==> src/rtl/core_pkg.sv <==
// Shared core types and constants for the fetch slice.
// Holds the fetch-queue entry layout and the word-alignment helper.
package core_pkg;

    localparam int XLEN        = 32;
    localparam int INSTR_BYTES = 4;
    localparam logic [XLEN-1:0] RESET_PC_DEFAULT = 32'h0000_0000;

    typedef struct packed {
        logic [XLEN-1:0] instr;
        logic [XLEN-1:0] pc;
        logic            pred_taken;
        logic [XLEN-1:0] pred_target;
    } fq_entry_t;

    function automatic logic [XLEN-1:0] word_align(input logic [XLEN-1:0] addr);
        return {addr[XLEN-1:2], 2'b00};
    endfunction

endpackage

==> src/rtl/if_fetch_queue.sv <==
// Circular FIFO between fetch and decode, with synchronous flush.
// The head reads as zero whenever the queue is empty.
module if_fetch_queue
    import core_pkg::*;
#(
    parameter int DEPTH = 2,
    localparam int PW = $clog2(DEPTH)
) (
    input  logic        clk,
    input  logic        rst,
    input  logic        flush,
    input  logic        push,
    input  fq_entry_t   push_data,
    input  logic        pop,
    output fq_entry_t   head,
    output logic [PW:0] count,
    output logic        full,
    output logic        empty
);

    fq_entry_t     mem_r [DEPTH];
    logic [PW-1:0] rd_ptr_r;
    logic [PW-1:0] wr_ptr_r;
    logic [PW:0]   count_r;
    logic          pop_ok_s;
    logic          push_ok_s;

    assign full      = (count_r == (PW+1)'(DEPTH));
    assign empty     = (count_r == (PW+1)'(0));
    assign count     = count_r;
    assign pop_ok_s  = pop && !empty;
    assign push_ok_s = push && (!full || pop_ok_s);

    // Storage, pointers and occupancy; flush only rewinds the bookkeeping.
    always_ff @(posedge clk) begin
        if (!rst) begin
            rd_ptr_r <= '0;
            wr_ptr_r <= '0;
            count_r  <= '0;
            for (int i = 0; i < DEPTH; i++) begin
                mem_r[i] <= '0;
            end
        end else if (flush) begin
            rd_ptr_r <= '0;
            wr_ptr_r <= '0;
            count_r  <= '0;
        end else begin
            if (push_ok_s) begin
                mem_r[wr_ptr_r] <= push_data;
                wr_ptr_r        <= wr_ptr_r + PW'(1);
            end
            if (pop_ok_s) begin
                rd_ptr_r <= rd_ptr_r + PW'(1);
            end
            case ({push_ok_s, pop_ok_s})
                2'b10:   count_r <= count_r + (PW+1)'(1);
                2'b01:   count_r <= count_r - (PW+1)'(1);
                default: count_r <= count_r;
            endcase
        end
    end

    // Head view, masked to zero while the queue holds nothing.
    always_comb begin
        head = '0;
        if (empty) begin
            head = '0;
        end else begin
            head = mem_r[rd_ptr_r];
        end
    end

endmodule

==> src/rtl/if_fetch_unit.sv <==
// Instruction-fetch stage: owns the fetch PC, issues single in-flight
// memory requests and queues returned words with prediction metadata.
module if_fetch_unit
    import core_pkg::*;
#(
    parameter logic [XLEN-1:0] RESET_PC = RESET_PC_DEFAULT,
    parameter int              FQ_DEPTH = 2
) (
    input  logic            clk,
    input  logic            rst,
    output logic [XLEN-1:0] bp_pc,
    input  logic            bp_hit,
    input  logic            bp_taken,
    input  logic [XLEN-1:0] bp_target,
    output logic            imem_req,
    output logic [XLEN-1:0] imem_addr,
    input  logic            imem_gnt,
    input  logic            imem_rvalid,
    input  logic [XLEN-1:0] imem_rdata,
    input  logic            ex_redirect,
    input  logic [XLEN-1:0] ex_redirect_pc,
    output logic            id_valid,
    input  logic            id_ready,
    output logic [XLEN-1:0] id_instr,
    output logic [XLEN-1:0] id_pc,
    output logic            id_pred_taken,
    output logic [XLEN-1:0] id_pred_target
);

    localparam int CW = $clog2(FQ_DEPTH) + 1;

    logic [XLEN-1:0] pc_r;
    logic            outstanding_r;
    logic            discard_r;
    logic [XLEN-1:0] pend_pc_r;
    logic            pend_taken_r;
    logic [XLEN-1:0] pend_target_r;

    logic [XLEN-1:0] npc_s;
    logic            pred_taken_s;
    logic            req_s;
    logic            push_s;
    logic            pop_s;
    logic [CW-1:0]   count_s;
    logic            full_s;
    logic            empty_s;
    fq_entry_t       push_data_s;
    fq_entry_t       head_s;

    assign pred_taken_s = bp_hit && bp_taken;
    assign bp_pc        = pc_r;
    assign imem_addr    = pc_r;
    assign imem_req     = req_s;

    // Next-PC select and request gating; only one request may be in flight.
    always_comb begin
        npc_s = word_align(pc_r + XLEN'(INSTR_BYTES));
        req_s = 1'b0;
        if (pred_taken_s) begin
            npc_s = word_align(bp_target);
        end else begin
            npc_s = word_align(pc_r + XLEN'(INSTR_BYTES));
        end
        if (rst && !outstanding_r && (count_s < CW'(FQ_DEPTH)) && !ex_redirect) begin
            req_s = 1'b1;
        end else begin
            req_s = 1'b0;
        end
    end

    // A response is only kept when it belongs to the live fetch stream.
    assign push_s      = imem_rvalid && outstanding_r && !discard_r && !ex_redirect;
    assign pop_s       = !empty_s && id_ready;
    assign push_data_s = '{instr:       imem_rdata,
                           pc:          pend_pc_r,
                           pred_taken:  pend_taken_r,
                           pred_target: pend_target_r};

    // PC, in-flight tracking and pending metadata; redirect has top priority.
    always_ff @(posedge clk) begin
        if (!rst) begin
            pc_r          <= RESET_PC;
            outstanding_r <= 1'b0;
            discard_r     <= 1'b0;
            pend_pc_r     <= '0;
            pend_taken_r  <= 1'b0;
            pend_target_r <= '0;
        end else if (ex_redirect) begin
            pc_r <= word_align(ex_redirect_pc);
            if (outstanding_r && !imem_rvalid) begin
                discard_r <= 1'b1;
            end else if (outstanding_r) begin
                outstanding_r <= 1'b0;
                discard_r     <= 1'b0;
            end
        end else begin
            if (imem_rvalid && outstanding_r) begin
                outstanding_r <= 1'b0;
                discard_r     <= 1'b0;
            end
            if (req_s && imem_gnt) begin
                outstanding_r <= 1'b1;
                pc_r          <= npc_s;
                pend_pc_r     <= pc_r;
                pend_taken_r  <= pred_taken_s;
                pend_target_r <= npc_s;
            end
        end
    end

    if_fetch_queue #(
        .DEPTH (FQ_DEPTH)
    ) u_queue (
        .clk       (clk),
        .rst       (rst),
        .flush     (ex_redirect),
        .push      (push_s),
        .push_data (push_data_s),
        .pop       (pop_s),
        .head      (head_s),
        .count     (count_s),
        .full      (full_s),
        .empty     (empty_s)
    );

    assign id_valid       = !empty_s;
    assign id_instr       = head_s.instr;
    assign id_pc          = head_s.pc;
    assign id_pred_taken  = head_s.pred_taken;
    assign id_pred_target = head_s.pred_target;

endmodule

==> config.mk <==
export PLATFORM = asap7
export DESIGN_NAME = if_fetch_unit
export DESIGN_NICKNAME = d
export VERILOG_FILES = /design/src/rtl/core_pkg.sv /design/src/rtl/if_fetch_queue.sv /design/src/rtl/if_fetch_unit.sv
export SDC_FILE = /design/constraint.sdc
export NUM_CORES = 1
export LEC_CHECK = 0
export ABC_AREA = 1
export BUFFER_PORTS_ARGS = -buffer_cell BUFx4_ASAP7_75t_R
export CORE_MARGIN = 1
export CORE_UTILIZATION = 45
export CORNER = BC
export DETAILED_ROUTE_END_ITERATION = 16
export MAX_ROUTING_LAYER = M5
export PLACE_DENSITY = 0.74
export SLEW_MARGIN = 10
export SYNTH_ARGS = -nofsm -noshare
export SYNTH_HDL_FRONTEND = slang
export SYNTH_SLANG_ARGS = --single-unit
==> constraint.sdc <==
# times in ps, capacitances in fF
create_clock -name clk -period 680 [get_ports clk]
set_clock_uncertainty 15 [all_clocks]
set_input_delay 102 -clock clk [delete_from_list [all_inputs] [get_ports clk]]
set_output_delay 102 -clock clk [all_outputs]
set_load 0.5 [all_outputs]
==> results of run 1 <==
==> per-stage QoR <==
step | area [um^2] | utilization (%) | power [mW]
after floorplan | 199.7 | - | 0.7809
after global placement | 218.8 | 50.10 | 0.8244
after detailed placement | 218.8 | 50.10 | 0.8252
after CTS | 227.7 | 52.13 | 1.348
after global routing | 227.7 | 52.13 | 1.376
final | 227.7 | 52.13 | 1.345
==> synth_stat cells (all sizes together) <==
cell    instances
OA21           80
AO21          140
AND2            4
OR4             1
OAI22          93
TIELO           1
AND4            3
AOI22          30
OA211          95
NAND3           1
XOR2           14
INV           233
NOR2          144
OAI21          64
DFFHQN        284
AOI21          41
OR2             2
NAND2         156
NOR3            9
AND3            3
BUF           147
XNOR2           1
==> layout by cell type, fill, tap and decap left out, drive strengths merged, types with 9 or more instances in the layout <==
cell type / netlist / routed
NOR3: 9 / 9
XOR2: 14 / 14
OAI22: 93 / 93
INV: 233 / 236
NOR2: 144 / 144
DFFHQN: 284 / 284
OAI21: 64 / 64
AOI22: 30 / 30
OA211: 95 / 95
OA21: 80 / 80
NAND2: 156 / 156
BUF: 147 / 324
AOI21: 41 / 41
AO21: 140 / 140
==> per-layer routing <==
metal  vias up  wire length (um)  share of wire, %
M2        7639              1809                38
M6           0                 0                 0
M3         820              2183                46
M1        5381                 -                 -
M4         200               519                11
M7           -                 0                 0
M5           0               228               4.8
==> final cells by class <==
class                      count  area (um^2)
inverter                     233        10.26
timing repair buffer         267        27.29
clock buffer                  57        8.325
fill                        2227        209.1
tap                          154        4.491
tie                            8       0.3499
multi-input combinational    881        93.55
clock inverter                 4       0.5395
sequential                   284        82.84
==> power groups by stage <==
stage          combinational (mW)  clock, mW  sequential, mW
6_report                    0.145      0.539           0.661
5_1_grt                     0.152      0.564           0.661
4_1_cts                     0.145      0.541           0.661
3_5_place_dp                0.145          0           0.680
3_3_place_gp                0.144          0           0.680
2_1_floorplan               0.103          0           0.678
==> flip-flops by register name, summed over array words and instances (netlist names), named ones only <==
register	cells
discard_r	1
pend_pc_r	30
pend_taken_r	1
u_queue.mem_r	186
bp_pc	30
u_queue.wr_ptr_r	1
u_queue.rd_ptr_r	1
u_queue.count	2
outstanding_r	1
pend_target_r	30
==> worst paths after layout <==
| path | from | to | slack, ps | cells past startpoint |
|---|---|---|---|---|
| max reg2reg | u_queue.count[1]$_SDFFE_PP0P_ | u_queue.mem_r[1][59]$_SDFFCE_PN0P_ | 292 | 7 |
| min reg2reg | pend_pc_r[17]$_SDFFE_PN0P_ | u_queue.mem_r[1][50]$_SDFFCE_PN0P_ | 18 | 1 |
| min | pend_pc_r[17]$_SDFFE_PN0P_ | u_queue.mem_r[1][50]$_SDFFCE_PN0P_ | 18 | 1 |
| max | flop | id_pred_target[24] | 225 | 3 |
==> kinds of logic after synthesis <==
kind of cell              count (synthesis)  synth area share (%)
AOI/OAI and AO/OA                       543                 30.93
buffers and inverters                   380                 11.61
and+or+nand+nor                         323                 14.68
DFF                                     284                 41.54
xor gates and xnor gates                 15                 1.207
other                                     1               0.02194
==> worst max-delay path: stages (launching register included) <==
cell and delay [ps]:
DFFHQNx3 114, BUFx6f 48, OA211x2 46, BUFx4 21
==> flow_metrics.tcl, run 1 <==
set metrics [dict create \
    p_seq_share_pct 49.1 \
    p_per_area_mw_per_mm2 5908 \
    dpl.cell_count 1827 \
    fin_crit_ps 455.4 \
    dr.pass1.iters 4 \
    leakagePower_nw 142.3 \
    setup_ws_ps 224.6 \
    critPathKind "flop to primary output" \
    clock_path_buffers 3 \
    drc 0 \
    h-tree-depth 2 \
    whs_ps 18.48 \
    ant_nets 0 \
    intPower_mw 1.019 \
    coreArea_um2 436.7 \
    timing.critical_path.to_type "primary output" \
    grt_util_m2_pct 24.78 \
    drv_slew 0 \
    numCtsBuffers 35 \
    cts-root-buf "BUFx4" \
    place_hpwl_um 3249 \
    synth_cell_types 30 \
    synth.yosys.seq_area_share_pct 41.54 \
    fin_tns_setup_ps 0 \
    ios 267 \
    power_switching_mw 0.3257 \
    cts.sinks 284 \
    critical_path_required_ps 563 \
    path_clk_slew_ps 12 \
    grt_use_total_pct 13.74 \
    startpoint_type "flop" \
    dr_total_vias 14040 \
    insertedDiodeCount 0 \
    fin_nets 1814 \
    crit_fanout 86 \
    pwr-share-clk_pct 40.1 \
    grt_pass1_vias 13030 \
    via_per_inst 7.436 \
    clock_latency_ps 73 \
    initial_core_util_pct 45.65 \
    synth_area_leaders "DFFHQNx1 42%, OAI22x1 6.8%, NAND2x1 6.8%, NOR2x1 6.2%, AO21x1 6.1%" \
    gp_congestion 0.6139 \
    synth_top_area_share_pct 41.54 \
    area_growth_syn_to_layout_pct 14.19 \
    place_ws_ps 185.2 \
    synth.avg_cell_area_um2 0.1290 \
    cts_tree "built" \
    overflow 0 \
    hold_viol_final 0 \
    grt_first_pass_wirelength_um 7103 \
    num_rows 77 \
    hp-class "flop to flop" \
    port_buffers 254 \
    holdBufCountCts 0 \
    synth_area_um2 199.4 \
    postSynthCellCount 1546 \
    ys_ff_latch 284 \
    grt_util_m3_pct 20.23 \
    ys_warn_count 1 \
    wl_um 4741 \
    outcome "finished clean" \
    rsz0062_at_grt "false" \
    arrival_ps 338 \
    busiest_layer "M2" \
    p_sw_share_pct 24.21 \
    die_w_um 23.05 \
    postCtsSetupBuffers 0 \
    dr.first_iter.drc_count 219 \
    fin_cells 1888 \
    power_frac_comb_pct 10.8 \
    ir_drop_uv 2362 \
    yosysTopAreaCell "DFFHQNx1" \
    fmaxAchievable_mhz 2196 \
    die_y_um 23.05 \
    worst_pin_slew_ps 229.2 \
    cap_violations 0 \
    grt_max_degree 95 \
    drive_gt1_share_pct 30.97 \
    grtUsagem4_pct 3.085 \
    wl_per_cell_um 2.511 \
    die_area_um2 531.2 \
    period_share_pct 66.98 \
    slew_headroom_pct 28.36 \
    setup_viol 0 \
    cts_resized 0 \
]
(Power assumes the default switching activity.)
==> run 2, diff against run 1 <==
--- a/config.mk
+++ b/config.mk
@@ -5,14 +5,14 @@
 export SDC_FILE = /design/constraint.sdc
 export NUM_CORES = 1
 export LEC_CHECK = 0
-export ABC_AREA = 1
+export ABC_AREA = 0
 export BUFFER_PORTS_ARGS = -buffer_cell BUFx4_ASAP7_75t_R
 export CORE_MARGIN = 1
 export CORE_UTILIZATION = 45
 export CORNER = BC
 export DETAILED_ROUTE_END_ITERATION = 16
 export MAX_ROUTING_LAYER = M5
-export PLACE_DENSITY = 0.74
+export PLACE_DENSITY = 0.76
 export SLEW_MARGIN = 10
 export SYNTH_ARGS = -nofsm -noshare
 export SYNTH_HDL_FRONTEND = slang
==> constraint.sdc (replaced) <==
# times in ps, capacitances in fF
create_clock -name clk -period 400 [get_ports clk]
set_clock_uncertainty 15 [all_clocks]
set_input_delay 60 -clock clk [delete_from_list [all_inputs] [get_ports clk]]
set_output_delay 60 -clock clk [all_outputs]
set_load 0.5 [all_outputs]
==> flow_metrics.tcl, run 2 <==
set metrics [dict create \
    outcome "finished clean" \
    synthTopCellsByCount "284 x DFFHQNx1, 208 x INVx1, 163 x BUFx2" \
    pwr-share-clk_pct 40.6 \
    cp-startpoint "u_queue.count[1]$_SDFFE_PP0P_" \
    cts-root-buf "BUFx4" \
    grt_use_total_pct 14.01 \
    cpPeakStageDelay_ps 64 \
    critPathKind "flop to primary output" \
    power_frac_comb_pct 10.0 \
    leakagePower_nw 152.2 \
    grtUsagem4_pct 3.589 \
    dr_total_vias 14740 \
    h-tree-depth 2 \
    worstHoldPathCells 3 \
    fin_tns_setup_ps 0 \
    rsz0062_at_grt "false" \
    dpl.cell_count 1775 \
    slew_headroom_pct 43.53 \
    fin_nets 1857 \
    async_flop_share_pct 0 \
    crit_fanout 41 \
    setup_viol 0 \
    path_delay_family "flip-flops" \
    postCtsSetupBuffers 0 \
    ys_ff_latch 284 \
    drv_slew 0 \
    initial_core_util_pct 45.60 \
    area_growth_syn_to_layout_pct 18.75 \
    path_clk_slew_ps 11 \
    ios 267 \
    die_w_um 22.77 \
    final_cell_mix "283 x DFFHQNx1, 259 x BUFx4, 208 x INVx1" \
    synth_area_leaders "DFFHQNx1 43%, OA211x2 9.1%, BUFx2 6.1%, NAND2x1 6.0%, AO21x1 4.9%" \
    dr.pass1.iters 4 \
    fmaxAchievable_mhz 2675 \
    rr_startpoint "bp_pc[2]$_SDFFE_PN0P_" \
    busiest_layer "M2" \
    utilization_pct 54.16 \
    setup_ws_ps 26.15 \
    gp_congestion 0.6331 \
    cp_cell_sequence "NAND2x2, BUFx3, OA211x2, BUFx4" \
    fin_cells 1924 \
    startpoint_type "flop" \
    fin_crit_ps 373.8 \
    clock_latency_ps 73 \
    cts_tree "built" \
    overflow 0 \
    die_y_um 22.77 \
    timing.critical_path.to_type "primary output" \
    cp_slowest_cell "DFFHQNx1" \
    p_seq_share_pct 49.5 \
    critical_path_required_ps 325 \
    num_rows 76 \
    period_share_pct 93.46 \
    p_per_area_mw_per_mm2 9941 \
    dr.first_iter.drc_count 434 \
    arrival_ps 299 \
    ff2ff_setup_slack_ps 110 \
    yosysTopAreaCell "DFFHQNx1" \
    place_hpwl_um 3170 \
    ant_nets 0 \
    final_common_cell "DFFHQNx1" \
    grt_pass1_vias 13630 \
    postSynthCellCount 1510 \
    wl_um 4713 \
    die_area_um2 518.2 \
    reg2reg_depth 5 \
    ys_warn_count 1 \
    synth_area_um2 194.0 \
    hold_viol_final 0 \
    cts.sinks 284 \
    p_sw_share_pct 22.53 \
    largest_reg_flops 186 \
    numCtsBuffers 35 \
    grt_util_m3_pct 21.68 \
    hp-class "primary input to flop" \
    hp-start "imem_rdata[31]" \
    synth.yosys.seq_area_share_pct 42.68 \
    insertedDiodeCount 0 \
    r2r_end "bp_pc[30]$_SDFFE_PN0P_" \
    clock_path_buffers 3 \
    wl_per_cell_um 2.450 \
    grt_first_pass_wirelength_um 7132 \
    drive_gt1_share_pct 37.81 \
    yosysMostFrequentCell "DFFHQNx1" \
    cap_violations 0 \
    place_ws_ps 89.60 \
    port_buffers 254 \
    n_fill_cell 2095 \
    synth_top_area_share_pct 42.68 \
    grt_util_m2_pct 24.51 \
    top_register "u_queue.mem_r" \
    p_total_mw 2.291 \
    drc 0 \
    coreArea_um2 425.5 \
    synth_top_flop_cell "DFFHQNx1" \
    intPower_mw 1.774 \
    via_per_inst 7.659 \
    synth_cell_types 31 \
    worst_pin_slew_ps 180.7 \
    path_buf_inv 2 \
    synth.avg_cell_area_um2 0.1285 \
    grt_max_degree 89 \
    holdPathEnd "u_queue.mem_r[1][96]$_SDFFCE_PN0P_" \
    ir_drop_uv 4813 \
    power_switching_mw 0.5161 \
]
## run 2: changes by cell type after synthesis, moves of 21 or more
cell	before	now
AOI21x1	41	2
INVx1	231	208
AND3x1	3	92
BUFx2	108	163
OR3x1	0	43
OA211x2	95	151
OA21x2	80	35
NOR2x1	142	36
AOI22x1	30	0
OAI22x1	93	61
OAI21x1	64	25
AO22x1	0	65
NAND2x1	154	133
AO21x1	140	108
## run 2: layout make-up
| type | count | area, um^2 | area share [%] |
|---|---|---|---|
| clock buffers | 55 | 8.631 | 3.746 |
| clock inverters | 1 | 0.07290 | 0.03164 |
| inverters | 208 | 9.098 | 3.948 |
| multi-input cells | 841 | 88.97 | 38.61 |
| flip-flops and latches | 284 | 82.84 | 35.95 |
| well taps | 152 | 4.432 | 1.923 |
| tie cells | 8 | 0.3499 | 0.1519 |
| repair buffers | 375 | 36.04 | 15.64 |
## run 2: cell families after synthesis
kind of cell | count (synthesis) | synth area share (%)
xor+xnor | 21 | 1.751
buf+inv | 384 | 11.52
compound gates | 466 | 27.77
other cells | 1 | 0.02254
simple gates | 354 | 16.26
flops | 284 | 42.68
## run 2: how the worst max path moves through the flow
stage	end	slack [ps]	depth (start not counted)
after global routing	id_instr[8]	10	4
final	id_instr[8]	26	4
after CTS	id_instr[9]	25	4
after global placement	u_queue.mem_r[1][72]$_SDFFCE_PN0P_	85	7
after floorplan	u_queue.mem_r[1][12]$_SDFFCE_PN0P_	150	8
after detailed placement	bp_pc[2]$_SDFFE_PN0P_	90	7
## run 2: through the flow
step	cell area (um^2)	hold slack (ps)
2_1_floorplan	194.4	19.68
3_3_place_gp	214.8	20.02
3_5_place_dp	214.8	20.15
4_1_cts	228.9	0.008181
5_1_grt	230.4	0.3638
6_report	230.4	5.742
## run 2: power by group through the flow
stage | Sequential, mW | Clock, mW | Combinational, mW
after floorplan | 1.16 | 0 | 0.144
after global placement | 1.17 | 0 | 0.205
after detailed placement | 1.17 | 0 | 0.205
after CTS | 1.13 | 0.937 | 0.222
after global routing | 1.13 | 0.973 | 0.237
final | 1.13 | 0.930 | 0.228
## run 2: tightest hold or removal path: stages
cell and delay, ps:
BUFx2 10, BUFx4 17, AO21x1 15
## run 2: timing repair
action | 4_1_cts | 5_1_grt
gates resized for setup | 0 | 0
hold buffers | 74 | 18
endpoints found under the hold margin | 81 | 24
## run 2: metal layers
metal / routed length (um) / vias to the layer above
M7: 0 / -
M6: 0 / 0
M5: 181 / 0
M4: 539 / 197
M3: 2289 / 980
M2: 1703 / 7937
M1: - / 5621
==> run 3, diff against run 2 <==
--- a/config.mk
+++ b/config.mk
@@ -7,6 +7,7 @@
 export LEC_CHECK = 0
 export ABC_AREA = 0
 export BUFFER_PORTS_ARGS = -buffer_cell BUFx4_ASAP7_75t_R
+export CORE_ASPECT_RATIO = 1.5
 export CORE_MARGIN = 1
 export CORE_UTILIZATION = 45
 export CORNER = BC
==> flow_metrics.tcl, run 3 (same netlist as run 2, synthesis figures left out) <==
set metrics [dict create \
    outcome "finished clean" \
    grt_use_total_pct 13.82 \
    dr_total_vias 14310 \
    power_switching_mw 0.5118 \
    cts-root-buf "BUFx8" \
    p_sw_share_pct 24.15 \
    ios 267 \
    cap_violations 0 \
    h-tree-depth 1 \
    drive_gt1_share_pct 34.48 \
    final_cell_mix "283 x DFFHQNx1, 254 x BUFx4, 208 x INVx1" \
    period_share_pct 90.96 \
    ir_drop_uv 4375 \
    crit_fanout 36 \
    p_per_area_mw_per_mm2 9437 \
    clock_latency_ps 65 \
    arrival_ps 289 \
    clock_path_buffers 3 \
    coreArea_um2 424.4 \
    drc 0 \
    grt_pass1_vias 13230 \
    critical_path_required_ps 325 \
    postCtsSetupBuffers 0 \
    wl_per_cell_um 2.537 \
    overflow 0 \
    die_w_um 18.96 \
    rr_startpoint "bp_pc[5]$_SDFFE_PN0P_" \
    dr.pass1.iters 5 \
    fin_area_um2 224.6 \
    dpl.cell_count 1807 \
    critPathKind "flop to primary output" \
    cts_resized 0 \
    gp_congestion 0.6400 \
    fin_cells 1868 \
    place_hpwl_um 3292 \
    final_common_cell "DFFHQNx1" \
    intPower_mw 1.608 \
    die_area_um2 520.0 \
    initial_core_util_pct 45.72 \
    p_total_mw 2.120 \
    fin_nets 1777 \
    port_buffers 254 \
    grt_first_pass_wirelength_um 7141 \
    n_fill_cell 2071 \
    setup_viol 0 \
    leakagePower_nw 147.9 \
    top_register "u_queue.mem_r" \
    fin_crit_ps 363.8 \
    fin_tns_setup_ps 0 \
    num_rows 93 \
    drv_slew 0 \
    startpoint_type "flop" \
    top_layer "M5" \
    cts.sinks 284 \
    cts_tree "built" \
    place_area_um2 215.8 \
    timing.critical_path.to_type "primary output" \
    rsz0062_at_grt "false" \
    power_frac_comb_pct 10.1 \
    hp-class "primary input to flop" \
    wl_um 4740 \
    wl_m4_um 525 \
    ff2ff_setup_slack_ps 110 \
    cp-startpoint "u_queue.count[1]$_SDFFE_PP0P_" \
    drt-m2-wl_um 1727 \
    dr.first_iter.drc_count 301 \
    grt_max_degree 89 \
    path_clk_slew_ps 16 \
    slew_headroom_pct 26.98 \
    ant_nets 0 \
    p_seq_share_pct 53.4 \
    worst_pin_slew_ps 233.7 \
    pwr-share-clk_pct 36.5 \
    die_y_um 27.43 \
    route.m3.wl_um 2303 \
    reg2reg_depth 5 \
    insertedDiodeCount 0 \
    hold_viol_final 0 \
    largest_reg_flops 186 \
    holdBufCountCts 32 \
    numCtsBuffers 15 \
    critical_path.endpoint "id_pred_target[28]" \
    r2r_end "bp_pc[30]$_SDFFE_PN0P_" \
    fmaxAchievable_mhz 2749 \
    area_growth_syn_to_layout_pct 15.74 \
    via_per_inst 7.663 \
]
==> run 3: metal layers <==
layer	global-route usage, %	up-vias
M1	-	5451
M2	24.12	7670
M3	21.66	1053
M4	2.828	140
M5	3.014	0
M6	-	0
M7	-	-
==> run 3: critical path, cell delays in order, from the launching register on <==
cell      delay (ps)
DFFHQNx1          66
NAND2x2           43
BUFx3             39
OA211x2           43
BUFx4             20
==> run 3: power by group through the flow <==
stage / Sequential [mW] / Clock (mW) / Combinational (mW)
finish: 1.13 / 0.773 / 0.215
global route: 1.13 / 0.802 / 0.223
CTS: 1.13 / 0.775 / 0.213
detailed placement: 1.17 / 0 / 0.206
global placement: 1.17 / 0 / 0.204
floorplan: 1.16 / 0 / 0.144
==> run 3: cell type report <==
cell class	instances	area (um^2)	area share (%)
multi-input cells	841	88.97	39.61
flip-flops and latches	284	82.84	36.89
repair buffers	315	31.70	14.11
inverters	208	9.098	4.051
clock buffers	21	5.468	2.434
well taps	186	5.424	2.415
clock inverters	5	0.7436	0.3311
tie cells	8	0.3499	0.1558
==> run 3: how the worst min path moves through the flow <==
stage	endpoint	start	slack, ps	depth (start not counted)
after global routing	bp_pc[28]$_SDFFE_PN0P_	bp_target[28]	0.9	2
final	bp_pc[28]$_SDFFE_PN0P_	bp_target[28]	4	2
after floorplan	u_queue.mem_r[0][15]$_SDFFCE_PN0P_	pend_target_r[15]$_SDFFE_PN0P_	20	1
after CTS	bp_pc[28]$_SDFFE_PN0P_	bp_target[28]	1	2
after detailed placement	u_queue.mem_r[0][39]$_SDFFCE_PN0P_	pend_pc_r[6]$_SDFFE_PN0P_	20	1
after global placement	u_queue.mem_r[0][52]$_SDFFCE_PN0P_	pend_pc_r[19]$_SDFFE_PN0P_	20	1
==> run 3: stage by stage <==
step / utilization [%] / hold slack [ps] / setup slack [ps]
3_3_place_gp: 50.84 / 19.87 / 86.91
2_1_floorplan: - / 19.68 / 149.9
3_5_place_dp: 50.84 / 20.29 / 84.16
6_report: 52.92 / 4.046 / 36.17
5_1_grt: 52.92 / 0.9327 / 29.70
4_1_cts: 52.85 / 1.080 / 41.83
